[src/rtl/pipe_muldiv_seq_pkg.sv]
// Shared encodings for the HI/LO multiply/divide sequencer.
//   op encodings : OP_MULT, OP_MULTU, OP_DIV, OP_DIVU
//   state_t      : sequencer FSM states
package pipe_muldiv_seq_pkg;

   localparam logic [1:0] OP_MULT  = 2'b00;
   localparam logic [1:0] OP_MULTU = 2'b01;
   localparam logic [1:0] OP_DIV   = 2'b10;
   localparam logic [1:0] OP_DIVU  = 2'b11;

   typedef enum logic [1:0] {
      S_IDLE = 2'd0,
      S_CALC = 2'd1,
      S_FIX  = 2'd2
   } state_t;

   function automatic logic op_is_div(input logic [1:0] op_code);
      return op_code[1];
   endfunction

   function automatic logic op_is_signed(input logic [1:0] op_code);
      return ~op_code[0];
   endfunction

endpackage

[src/rtl/pipe_muldiv_iter.sv]
// One iteration of the unsigned shift-add multiply / restoring divide.
//   acc      : 2*WIDTH working register
//              multiply -> {partial product high, remaining multiplier}
//              divide   -> {partial remainder, remaining dividend/quotient}
//   operand  : multiplicand (multiply) or divisor (divide)
//   div_mode : 1 = divide step, 0 = multiply step
//   acc_next : accumulator after this step; in divide mode bit 0 is left
//              clear and the caller shifts q_bit into it
//   q_bit    : quotient bit produced by a divide step
module pipe_muldiv_iter #(
   parameter int WIDTH = 32
) (
   input  logic [2*WIDTH-1:0] acc,
   input  logic [WIDTH-1:0]   operand,
   input  logic               div_mode,
   output logic [2*WIDTH-1:0] acc_next,
   output logic               q_bit
);

   logic [WIDTH:0]   mul_sum;
   logic [WIDTH:0]   rem_shift;
   logic [WIDTH-1:0] rem_diff;

   always_comb begin
      mul_sum   = {1'b0, acc[2*WIDTH-1:WIDTH]} + {1'b0, (acc[0] ? operand : {WIDTH{1'b0}})};
      // Partial remainder shifted left one with the next dividend bit; one
      // extra bit so the compare against the divisor cannot overflow.
      rem_shift = acc[2*WIDTH-1:WIDTH-1];
      // Only used when rem_shift >= operand, so the result fits WIDTH bits.
      rem_diff  = rem_shift[WIDTH-1:0] - operand;
      q_bit     = 1'b0;
      acc_next  = '0;
      if (div_mode) begin
         q_bit = (rem_shift >= {1'b0, operand});
         if (q_bit)
            acc_next = {rem_diff, acc[WIDTH-2:0], 1'b0};
         else
            acc_next = {rem_shift[WIDTH-1:0], acc[WIDTH-2:0], 1'b0};
      end else begin
         // Carry out of the add becomes the top bit after the right shift.
         acc_next = {mul_sum, acc[WIDTH-1:1]};
      end
   end

endmodule

[src/rtl/pipe_muldiv_seq.sv]
// Iterative multiply/divide sequencer owning the HI/LO register pair.
// Ports:
//   clock, resetn          : clock, asynchronous active-low reset
//   start, op, a, b        : EX-stage mul/div request and operands
//   cancel                 : flush of the issuing instruction
//   id_hilo_rd, id_muldiv  : ID holds mfhi/mflo or another mul/div
//   hi, lo                 : HI/LO registers
//   busy, done, stall      : in-flight flag, completion pulse, IF/ID hold
//
// state  | meaning
// S_IDLE | waiting for start; done pulse (if any) is visible here
// S_CALC | one unsigned iteration per cycle, WIDTH cycles
// S_FIX  | sign correction and HI/LO write
module pipe_muldiv_seq
   import pipe_muldiv_seq_pkg::*;
#(
   parameter int WIDTH = 32,
   parameter int CNT_W = 6
) (
   input  logic             clock,
   input  logic             resetn,
   input  logic             start,
   input  logic [1:0]       op,
   input  logic [WIDTH-1:0] a,
   input  logic [WIDTH-1:0] b,
   input  logic             cancel,
   input  logic             id_hilo_rd,
   input  logic             id_muldiv,
   output logic [WIDTH-1:0] hi,
   output logic [WIDTH-1:0] lo,
   output logic             busy,
   output logic             done,
   output logic             stall
);

   state_t               state_q, state_d;
   logic [CNT_W-1:0]     cnt_q;
   logic [2*WIDTH-1:0]   acc_q;
   logic [WIDTH-1:0]     opnd_q;
   logic                 is_div_q, sign_q, sign_r;
   logic [WIDTH-1:0]     hi_q, lo_q;
   logic                 done_q;

   logic                 accept, last_iter, signed_op;
   logic [WIDTH-1:0]     a_abs, b_abs;
   logic [2*WIDTH-1:0]   iter_acc;
   logic                 iter_q;
   logic [2*WIDTH-1:0]   prod_fix;
   logic [WIDTH-1:0]     quo, rem, hi_fix, lo_fix;

   pipe_muldiv_iter #(.WIDTH(WIDTH)) u_iter (
      .acc      (acc_q),
      .operand  (opnd_q),
      .div_mode (is_div_q),
      .acc_next (iter_acc),
      .q_bit    (iter_q)
   );

   always_comb begin
      signed_op = op_is_signed(op);
      a_abs     = (signed_op && a[WIDTH-1]) ? -a : a;
      b_abs     = (signed_op && b[WIDTH-1]) ? -b : b;
      accept    = (state_q == S_IDLE) && start && !cancel;
      last_iter = (cnt_q == CNT_W'(WIDTH-1));

      prod_fix  = sign_q ? -acc_q : acc_q;
      quo       = acc_q[WIDTH-1:0];
      rem       = acc_q[2*WIDTH-1:WIDTH];
      // A zero divisor yields an all-ones quotient and the raw |dividend| as
      // remainder; re-applying the dividend sign restores hi = a, so only lo
      // needs forcing (the quotient sign would otherwise turn it into 1).
      if (is_div_q) begin
         hi_fix = sign_r ? -rem : rem;
         lo_fix = (opnd_q == '0) ? {WIDTH{1'b1}} : (sign_q ? -quo : quo);
      end else begin
         hi_fix = prod_fix[2*WIDTH-1:WIDTH];
         lo_fix = prod_fix[WIDTH-1:0];
      end

      state_d = state_q;
      case (state_q)
         S_IDLE:  if (accept) state_d = S_CALC;
         S_CALC:  if (cancel) state_d = S_IDLE;
                  else if (last_iter) state_d = S_FIX;
         S_FIX:   state_d = S_IDLE;
         default: state_d = S_IDLE;
      endcase
   end

   always_ff @(posedge clock or negedge resetn) begin
      if (!resetn) begin
         state_q  <= S_IDLE;
         cnt_q    <= '0;
         acc_q    <= '0;
         opnd_q   <= '0;
         is_div_q <= 1'b0;
         sign_q   <= 1'b0;
         sign_r   <= 1'b0;
         hi_q     <= '0;
         lo_q     <= '0;
         done_q   <= 1'b0;
      end else begin
         state_q <= state_d;
         done_q  <= 1'b0;
         case (state_q)
            S_IDLE: if (accept) begin
               cnt_q    <= '0;
               is_div_q <= op_is_div(op);
               sign_q   <= signed_op & (a[WIDTH-1] ^ b[WIDTH-1]);
               sign_r   <= signed_op & a[WIDTH-1];
               if (op_is_div(op)) begin
                  acc_q  <= {{WIDTH{1'b0}}, a_abs};
                  opnd_q <= b_abs;
               end else begin
                  acc_q  <= {{WIDTH{1'b0}}, b_abs};
                  opnd_q <= a_abs;
               end
            end
            S_CALC: if (!cancel) begin
               cnt_q <= cnt_q + CNT_W'(1);
               acc_q <= {iter_acc[2*WIDTH-1:1], is_div_q ? iter_q : iter_acc[0]};
            end
            S_FIX: if (!cancel) begin
               hi_q   <= hi_fix;
               lo_q   <= lo_fix;
               done_q <= 1'b1;
            end
            default: ;
         endcase
      end
   end

   assign hi    = hi_q;
   assign lo    = lo_q;
   assign done  = done_q;
   assign busy  = (state_q != S_IDLE);
   assign stall = busy & (id_hilo_rd | id_muldiv);

endmodule

[config.mk]
export PLATFORM = asap7
export DESIGN_NAME = pipe_muldiv_seq
export DESIGN_NICKNAME = d
export VERILOG_FILES = /design/src/rtl/pipe_muldiv_seq_pkg.sv /design/src/rtl/pipe_muldiv_iter.sv /design/src/rtl/pipe_muldiv_seq.sv
export SDC_FILE = /design/constraint.sdc
export NUM_CORES = 1
export LEC_CHECK = 0
export BUFFER_PORTS_ARGS = -buffer_cell BUFx2_ASAP7_75t_R
export CORE_MARGIN = 1.2
export CORE_UTILIZATION = 35
export CORNER = BC
export DETAILED_ROUTE_END_ITERATION = 7
export PLACE_DENSITY = 0.49
export SLEW_MARGIN = 10
export SYNTH_ARGS = -nofsm -noshare
export SYNTH_HDL_FRONTEND = slang
export SYNTH_SLANG_ARGS = --single-unit
[constraint.sdc]
# times in ps, capacitances in fF
create_clock -name clock -period 690 [get_ports clock]
set_clock_uncertainty 5 [all_clocks]
set_input_delay 207 -clock clock [delete_from_list [all_inputs] [get_ports clock]]
set_output_delay 207 -clock clock [all_outputs]
set_load 2 [all_outputs]
==> impl_results.md, run 1 <==
- Status: finished clean
- Dominant cell type by area after synthesis: DFFASRHQNx1
- Top cells by area, synth: DFFASRHQNx1 (24%), XNOR2x2 (12%), AO21x1 (7.0%), AND2x2 (5.2%), OA211x2 (5.0%)
- Seq/Total Area, Yosys: 24.31%
- DP HPWL: around 6300 um
- Yosys reg bits: about 170
- Rel. slew slack: between 20% and 30%
- Routed wl M4: roughly 700 um
- Ports: about 140
- Commonest non-fill, non-tap cell in the layout: AO21x1
- Hold path endpoint: lo[0]
- Hold Path Origin: lo[0]
- Hold Slack: between 30 and 40 ps
- Iteration-0 DRC count of the detailed router: approximately 590
- Worst VDD drop: roughly 3.9 mV
- Post-DR vias/cell: between 8 and 9
- CP Class: primary input to flop
- Required time worst endpoint: between 700 and 800 ps
- Row cnt: 101
- Design Power: between 3 and 4 mW
- TritonCTS Buffers: 17
- RR Startpoint: acc_q[36]
- Setup Viol. Count Final: 0
- Layout area overhead: 9.017%
- M3 routed WL: between 4000 and 5000 um
- Vias in the first global route: around 19k
- MaxCap Viol Count: 0
- Setup_tns: 0 ps
- M4 usage: between 2 and 3%
- Least-Margin Pin Slew: approximately 260 ps
- Worst hold stages: 1
- Clock transition at the registers of the reported paths: roughly 15 ps
- Min-delay worst type: flop to flop
- Initial Util: 35.65%
- Filler cells: around 3.8k
- Antenna Violating Nets Remaining: 0
- CTS tree: done
- Max clock buf depth: 2
- Ys async rst share: 100.0%
- GR Layer Usage M3: a little over a fifth
- GRT busiest layer: M2
- Drt pass-1 iters: 4
- Worst-Skew Late Latency: 67 ps
- Clk sink count: roughly 170
- Final Hold Viols: 0
- Total wire length: between 8000 and 9000 um
- Share of cells above drive strength 1: 41.15%
- # hold bufs at CTS: 0
- R2R Setup Slk: 223 ps
- Post-synth top flop: DFFASRHQNx1
- PostCTS Resize Cnt: 0
- H-tree levels: 4
- Total grt overflow: 0
- Nets: 2,416
- PortBufs: 138
- Residual DRC count: 0
- Post-CTS setup buffers: 0
- Max-slew violation count: 0
- Mapped Cells: ~2.2k
- Die area: between 900 and 1000 um2
- CORE AREA: 752.5 um2
- M2 WL: approximately 3500 um
- Die X: approximately 30 um
- Crit share post-route: a little under three quarters
- DIE HEIGHT: 30.08 um
- Via count: 21.95k
- Wire per inst: between 3 and 4 um
- CP startpoint kind: primary input
- CP max FO: 6
- Root Driver: BUFx8
- Minimum clock period: between 400 and 500 ps
- Leakage power: approximately 190 nW
- Cell variety after synth: 40
- Leading cell types in the layout, fill and taps excluded: AO21x1 (214), XNOR2x2 (206), INVx1 (180), DFFASRHQNx1 (172), TIEHIx1 (172)
- Post-Syn Area per Cell: between 0.1 and 0.15 um2
- Routability cong.: around 0.6
- Largest net degree at the start of global routing: slightly above 90
- Synth warn: 1
- Peak Freq: slightly above 2 GHz
- Power per cell area: ~11,000 nW/um2
- R2R depth: 10
- RSZ-0062 raised after global routing: no
- First-pass GRT wire length: approximately 12,000 um
- N_diodes: 0
- Synth top area share: between 20% and 30%
- Setup crit end kind: flop
- WP data arrival: between 500 and 600 ps
- M2 usage: a little over a quarter
- Worst r2r dst: acc_q[56]
- Gr usage total: 10.99%
- Mapped Area: 268.2 um2
area by class of cell:
| class | count | area [um2] | area share, % |
|---|---|---|---|
| tie | 172 | 7.523 | 2.573 |
| clock inverter | 15 | 3.966 | 1.356 |
| sequential | 172 | 65.20 | 22.30 |
| tap | 253 | 7.377 | 2.523 |
| timing repair buffer | 157 | 12.28 | 4.198 |
| inverter | 181 | 7.932 | 2.712 |
| multi-input combinational | 1641 | 182.8 | 62.53 |
| clock buffer | 17 | 5.307 | 1.815 |
routing by layer:
layer,vias to the layer above,share of wire (%)
M6,0,0
M5,0,2.1
M2,12765,42
M4,150,8.3
M7,-,0
M1,7765,-
M3,1265,48
synth_stat cells, types with 8 or more instances:
cell type	number
AND2x2	158
AND3x1	76
AND4x1	53
AND5x1	14
AO211x2	8
AO21x1	214
AO221x1	18
AO222x2	11
AO22x1	9
AO32x1	42
AOI21x1	19
AOI22x1	34
BUFx2	162
DFFASRHQNx1	172
INVx1	181
MAJx2	28
NAND2x1	137
NOR2x1	77
OA211x2	115
OA21x2	123
OA22x2	8
OAI21x1	34
OAI22x1	9
OR2x2	56
OR3x1	91
OR4x1	10
OR5x1	9
XNOR2x2	206
XOR2x2	52
stage by stage:
step                      worst slack, ps  util [%]  instances  area, um2
after floorplan                     184.0         -       2333      275.7
after global placement              145.4     37.56       2574      282.6
after detailed placement            143.5     37.56       2574      282.6
after CTS                           205.8     38.79       2606      291.9
after global routing                195.4     38.86       2608      292.4
final                               197.9     38.86       2608      292.4
cell families after synthesis:
family / Yosys count / share of synthesized area, %
buf+inv: 348 / 7.517
fa+ha+maj: 30 / 1.522
simple gates: 686 / 23.10
xor+xnor: 258 / 15.43
other cells: 1 / 0.01631
compound gates: 667 / 28.11
flops: 172 / 24.31
registers in the layout, indices dropped and copies added, names as in the netlist:
signal,count
cnt_q,6
hi,32
is_div_q,1
done,1
state_q,2
opnd_q,32
sign_r,1
acc_q,64
sign_q,1
lo,32
worst max path at each step:
stage / start / endpoint / slack [ps] / cells past startpoint
after global placement: a[0] / acc_q[30] / 145 / 11
after CTS: a[0] / acc_q[30] / 206 / 11
after global routing: a[0] / acc_q[30] / 195 / 11
final: a[0] / acc_q[30] / 198 / 11
after detailed placement: a[0] / acc_q[30] / 143 / 11
after floorplan: a[3] / acc_q[30] / 184 / 10
worst max-delay path, cell delays in order:
cell	delay, ps
BUFx2	17
OR5x1	39
OR5x1	45
OR5x1	44
OR5x1	48
OR3x1	32
OA21x2	21
XOR2x2	25
AO32x1	18
OR3x1	12
OA21x2	16
power breakdown:
part / switching, mW / internal, mW / total [mW]
Sequential: 0.262 / 0.431 / 0.693
Clock: 0.216 / 0.247 / 0.463
Combinational: 0.987 / 1.14 / 2.13
Power figures use the tool's default switching activity.
==> run 2, diff against run 1 <==
--- a/config.mk
+++ b/config.mk
@@ -10,7 +10,7 @@
 export CORE_UTILIZATION = 35
 export CORNER = BC
 export DETAILED_ROUTE_END_ITERATION = 7
-export PLACE_DENSITY = 0.49
+export PLACE_DENSITY = 0.51
 export SLEW_MARGIN = 10
 export SYNTH_ARGS = -nofsm -noshare
 export SYNTH_HDL_FRONTEND = slang
==> constraint.sdc (replaced) <==
# times in ps, capacitances in fF
create_clock -name clock -period 400 [get_ports clock]
set_clock_uncertainty 5 [all_clocks]
set_input_delay 120 -clock clock [delete_from_list [all_inputs] [get_ports clock]]
set_output_delay 120 -clock clock [all_outputs]
set_load 2 [all_outputs]
==> run 2 against run 1 <==
Sequential power up 46%; first-iteration DRC count up 10%; core utilization up 1.3 points; die area unchanged.
==> impl_results.md, run 2 (synthesis results as in run 1) <==
- Layout area overhead: 12.71% (was 9.017%)
- CP Class: flop to flop (was primary input to flop)
- Post-DR vias/cell: 8.235 (was 8.414)
- Setup crit end kind: flop (unchanged)
- Crit share post-route: between 90% and 100%
- DP HPWL: 6627 um (was 6345 um)
- Power per cell area: 19,240 nW/um2 (was 11,240 nW/um2)
- Clock transition at the registers of the reported paths: 12 ps (was 15 ps)
- Filler cells: 3,891 (was 3,841)
- Worst VDD drop: 6.098 mV (was 3.934 mV)
- N_diodes: 0 (unchanged)
- M4 usage: 3.220% (was 2.752%)
- Routability cong.: 0.6176 (was 0.6015)
- DIE HEIGHT: 30.08 um (unchanged)
- Nets: 2,534 (was 2,416)
- TritonCTS Buffers: 17 (unchanged)
- Least-Margin Pin Slew: 192.5 ps (was 255.0 ps)
- CP startpoint kind: flop (was primary input)
- Final Hold Viols: 0 (unchanged)
- Setup_tns: 0 ps (unchanged)
- CTS tree: done (unchanged)
- Antenna Violating Nets Remaining: 0 (unchanged)
- Rel. slew slack: 39.83% (was 20.30%)
- Residual DRC count: 0 (unchanged)
- PortBufs: 138 (unchanged)
- Die X: 30.08 um (unchanged)
- M3 routed WL: 3954 um (was 4018 um)
- Setup Viol. Count Final: 0 (unchanged)
- GRT busiest layer: M2 (unchanged)
- Post-CTS setup buffers: 0 (unchanged)
- # hold bufs at CTS: 0 (unchanged)
- Largest register FFs: 64 (unchanged)
- Leading cell types in the layout, fill and taps excluded: AO21x1 (214), XNOR2x2 (206), INVx1 (180), DFFASRHQNx1 (172), TIEHIx1 (172) (unchanged)
- Share of cells above drive strength 1: 43.95% (was 41.15%)
- Commonest non-fill, non-tap cell in the layout: AO21x1 (unchanged)
- Clk sink count: 172 (unchanged)
- Status: finished clean (unchanged)
- Row cnt: 101 (unchanged)
- Max clock buf depth: 2 (unchanged)
- Wire per inst: 3.073 um (was 3.222 um)
- M2 WL: 3397 um (was 3512 um)
- Iteration-0 DRC count of the detailed router: 654 (was 594)
- Root Driver: BUFx8 (unchanged)
- CORE AREA: 752.5 um2 (unchanged)
- First-pass GRT wire length: 11,980 um (was 12,010 um)
- CP max FO: 13 (was 6)
- Fin area: 302.3 um2 (was 292.4 um2)
- GR Layer Usage M3: 21.30% (was 21.94%)
- Gr usage total: 10.92% (was 10.99%)
- Vias in the first global route: 19.22k (was 18.92k)
- Peak Freq: between 2 and 3 GHz
- Total wire length: 8378 um (was 8404 um)
- Leakage power: 196.7 nW (was 185.6 nW)
- Ports: 139 (unchanged)
- PostCTS Resize Cnt: 0 (unchanged)
- Routed wl M4: 856 um (was 695 um)
- Area after DPL: 293.7 um2 (was 282.6 um2)
- Max-slew violation count: 0 (unchanged)
- Initial Util: 35.65% (unchanged)
- Minimum clock period: ~380 ps
- Drt pass-1 iters: 5 (was 4)
- RSZ-0062 raised after global routing: no (unchanged)
- Top reg by flops: acc_q (unchanged)
- Worst-Skew Late Latency: 71 ps (was 67 ps)
- Post-place setup slack: -16.22 ps (was 143.5 ps)
- Final setup margin: 24.16 ps (was 197.9 ps)
- Min-delay worst type: flop to flop (unchanged)
- H-tree levels: 4 (unchanged)
- Largest net degree at the start of global routing: 68 (was 91)
- Via count: 22.45k (was 21.95k)
- M2 usage: 26.79% (was 26.75%)
- Total grt overflow: 0 (unchanged)
- Required time worst endpoint: 441 ps (was 728 ps)
- WP data arrival: 417 ps (was 530 ps)
- Die area: 905.0 um2 (unchanged)
- MaxCap Viol Count: 0 (unchanged)
-- run 2: final timing paths --
path	startpoint	to	slack (ps)	depth (start not counted)
setup / recovery	opnd_q[26]	acc_q[34]	24	11
hold / removal	lo[22]	lo[22]	34	1
setup reg to reg	opnd_q[26]	acc_q[34]	24	11
hold reg to reg	lo[22]	lo[22]	34	1
max in group asynchronous	resetn	opnd_q[15]	241	2
min in group asynchronous	resetn	acc_q[11]	50	1
-- run 2: stage by stage --
step | hold WS [ps] | power [mW] | std cells | utilization, %
after detailed placement | 33.28 | 5.008 | 2694 | 39.03
after global placement | 33.25 | 5.002 | 2694 | 39.03
after floorplan | 32.21 | 4.373 | 2333 | -
after CTS | 33.82 | 5.790 | 2726 | 40.18
after global routing | 34.79 | 5.988 | 2726 | 40.18
final | 33.56 | 5.817 | 2726 | 40.18
-- run 2: final cells by class --
cell class	count	area, um2	share of cell area, %
multi-input cells	1641	182.8	60.48
flip-flops and latches	172	65.20	21.57
clock inverters	14	3.251	1.075
inverters	181	7.932	2.623
clock buffers	18	5.380	1.779
tie cells	172	7.523	2.488
repair buffers	275	22.83	7.552
well taps	253	7.377	2.440
-- run 2: metal layers --
metal,share of wire [%],vias up
M4,10,166
M3,47,1506
M7,0,-
M6,0,0
M2,41,12776
M5,2.0,0
M1,-,8001
-- run 2: worst max-delay path, cell delays in order, from the launching register on --
cell and delay (ps):
DFFASRHQNx1 59, XNOR2x2 36, AND4x1 15, OR3x1 22, MAJx2 26, AO221x1 25
AO221x1 27, AO21x1 48, BUFx3 34, OA21x2 19, XNOR2x2 20, AO21x1 13
-- run 2: report_power, final --
group	leakage (nW)	internal, mW	switching (mW)
Clock	6.82	0.424	0.350
Sequential	19.9	0.743	0.272
Combinational	170	2.10	1.92
==> run 3, diff against run 2 <==
--- a/config.mk
+++ b/config.mk
@@ -11,6 +11,7 @@
 export CORNER = BC
 export DETAILED_ROUTE_END_ITERATION = 7
 export PLACE_DENSITY = 0.51
+export REMOVE_ABC_BUFFERS = 1
 export SLEW_MARGIN = 10
 export SYNTH_ARGS = -nofsm -noshare
 export SYNTH_HDL_FRONTEND = slang
==> run 3 against run 2 <==
Total power about the same; cell area is 0.49% higher; via count is 2.6% higher; combinational power is 1% higher; die area unchanged; maximum frequency is 6.0% lower; critical path depth up 2; core utilization grew 0.20 points; highest routed layer unchanged.
==> impl_results.md, run 3 (synthesis results as in run 1) <==
- Storage element area: 65.20 um2 (unchanged)
- CP startpoint kind: flop (unchanged)
- MaxCap Viol Count: 0 (unchanged)
- Leading cell types in the layout, fill and taps excluded: AO21x1 (214), XNOR2x2 (206), INVx1 (180), DFFASRHQNx1 (172), TIEHIx1 (172) (unchanged)
- Total wire length: 8763 um (was 8378 um)
- Worst VDD drop: 7.569 mV (was 6.098 mV)
- Nets: 2,555 (was 2,534)
- Residual DRC count: 0 (unchanged)
- Largest net degree at the start of global routing: 68 (unchanged)
- Die area: 905.0 um2 (unchanged)
- Via count: 23.03k (was 22.45k)
- Max-slew violation count: 0 (unchanged)
- Status: finished clean (unchanged)
- Fin area: 303.8 um2 (was 302.3 um2)
- Commonest non-fill, non-tap cell in the layout: AO21x1 (unchanged)
- Post-DR vias/cell: 8.384 (was 8.235)
- Setup Viol. Count Final: 0 (unchanged)
- Initial Util: 35.65% (unchanged)
- First-pass GRT wire length: 12,510 um (was 11,980 um)
- Setup_tns: 0 ps (unchanged)
- Peak Freq: 2.501 GHz (was 2.661 GHz)
- Largest register FFs: 64 (unchanged)
- R2R depth: 13 (was 11)
- Gr usage total: 11.43% (was 10.92%)
- N_diodes: 0 (unchanged)
- Routability cong.: 0.6413 (was 0.6176)
- Worst hold stages: 1 (unchanged)
- Row cnt: 101 (unchanged)
- R2R Setup Slk: 0.2 ps (was 24 ps)
- RSZ-0062 raised after global routing: no (unchanged)
- RR Startpoint: acc_q[0] (was opnd_q[26])
- Setup crit end kind: flop (unchanged)
- Worst-Skew Late Latency: 67 ps (was 71 ps)
- Minimum clock period: 399.8 ps (was 375.8 ps)
- CP Class: flop to flop (unchanged)
- Clk sink count: 172 (unchanged)
- Crit share post-route: 99.96% (was 93.96%)
- Final Hold Viols: 0 (unchanged)
- Post-CTS setup buffers: 0 (unchanged)
- Worst r2r dst: acc_q[56] (was acc_q[34])
- Hold Path Origin: lo[28] (was lo[22])
- TritonCTS Buffers: 17 (unchanged)
- Share of cells above drive strength 1: 44.43% (was 43.95%)
- Clock transition at the registers of the reported paths: 16 ps (was 12 ps)
- Drt pass-1 iters: 4 (was 5)
- DP HPWL: 6803 um (was 6627 um)
- WP data arrival: 442 ps (was 417 ps)
- Min-delay worst type: flop to flop (unchanged)
- H-tree levels: 4 (unchanged)
- Rel. slew slack: 42.33% (was 39.83%)
- Die X: 30.08 um (unchanged)
- Layout area overhead: 13.27% (was 12.71%)
- Least-Margin Pin Slew: 184.5 ps (was 192.5 ps)
- PortBufs: 138 (unchanged)
- Filler cells: 3,969 (was 3,891)
- Total grt overflow: 0 (unchanged)
- Ports: 139 (unchanged)
- Power per cell area: 19,130 nW/um2 (was 19,240 nW/um2)
- Antenna Violating Nets Remaining: 0 (unchanged)
- Area after DPL: 295.5 um2 (was 293.7 um2)
- Max clock buf depth: 2 (unchanged)
- Area of the multi-input gates: 182.8 um2 (unchanged)
- Iteration-0 DRC count of the detailed router: 632 (was 654)
- Root Driver: BUFx8 (unchanged)
- # hold bufs at CTS: 0 (unchanged)
- Hold Slack: 33.43 ps (was 33.56 ps)
- Required time worst endpoint: 442 ps (was 441 ps)
- Vias in the first global route: 19.50k (was 19.22k)
- Hold path endpoint: lo[28] (was lo[22])
- CORE AREA: 752.5 um2 (unchanged)
- CTS tree: done (unchanged)
- Wire per inst: 3.190 um (was 3.073 um)
- CP max FO: 19 (was 13)
- PostCTS Resize Cnt: 0 (unchanged)
- Top reg by flops: acc_q (unchanged)
- Leakage power: 198.1 nW (was 196.7 nW)
- DIE HEIGHT: 30.08 um (unchanged)
[run 3: changes by cell type in the layout (fill, tap and decap cells not counted), sizes merged]
cell	delta
CKINVDC	-1
BUF	+22
[run 3: worst max path at each step]
stage / cells after the start / from / to
2_1_floorplan: 6 / is_div_q / lo[0]
3_3_place_gp: 12 / a[3] / acc_q[26]
3_5_place_dp: 12 / a[3] / acc_q[26]
4_1_cts: 12 / acc_q[0] / acc_q[57]
5_1_grt: 13 / acc_q[0] / acc_q[56]
6_report: 13 / acc_q[0] / acc_q[56]
[run 3: where the power goes]
part	internal [mW]	leakage, nW	switching (mW)
Combinational	2.11	172	1.97
Clock	0.419	6.65	0.348
Sequential	0.741	19.9	0.234
[run 3: per-layer routing]
| layer | up-vias | routed length [um] | GRT usage [%] |
|---|---|---|---|
| M4 | 184 | 837 | 2.939 |
| M2 | 13257 | 3530 | 27.80 |
| M7 | - | 0 | 0 |
| M6 | 0 | 0 | 0 |
| M3 | 1546 | 4181 | 22.68 |
| M5 | 0 | 214 | 2.337 |
| M1 | 8043 | - | - |
[run 3: stage by stage]
step	worst slack [ps]	utilization (%)	total power, mW	std cells
2_1_floorplan	-168.0	-	4.254	2166
3_3_place_gp	-38.57	39.27	4.995	2715
3_5_place_dp	-41.85	39.27	5.004	2715
4_1_cts	13.00	40.38	5.783	2747
5_1_grt	0.05562	40.38	5.981	2747
6_report	0.1544	40.38	5.814	2747
[run 3: final cells by class]
cell class / count / share of cell area (%)
multi-input combinational: 1641 / 60.18
sequential: 172 / 21.46
tie: 172 / 2.476
clock inverter: 13 / 0.9501
clock buffer: 19 / 1.795
timing repair buffer: 296 / 8.100
tap: 253 / 2.428
inverter: 181 / 2.610
[run 3: critical path, stage by stage, from the launching register on]
cell and delay [ps]:
DFFASRHQNx1 62, BUFx3 27, BUFx6f 17, BUFx3 34, NOR2x1 12, XNOR2x2 31, AO32x1 31, AND2x2 19
AO221x1 19, AO21x1 24, AO21x1 20, XNOR2x2 19, AO221x1 27, OAI22x1 12
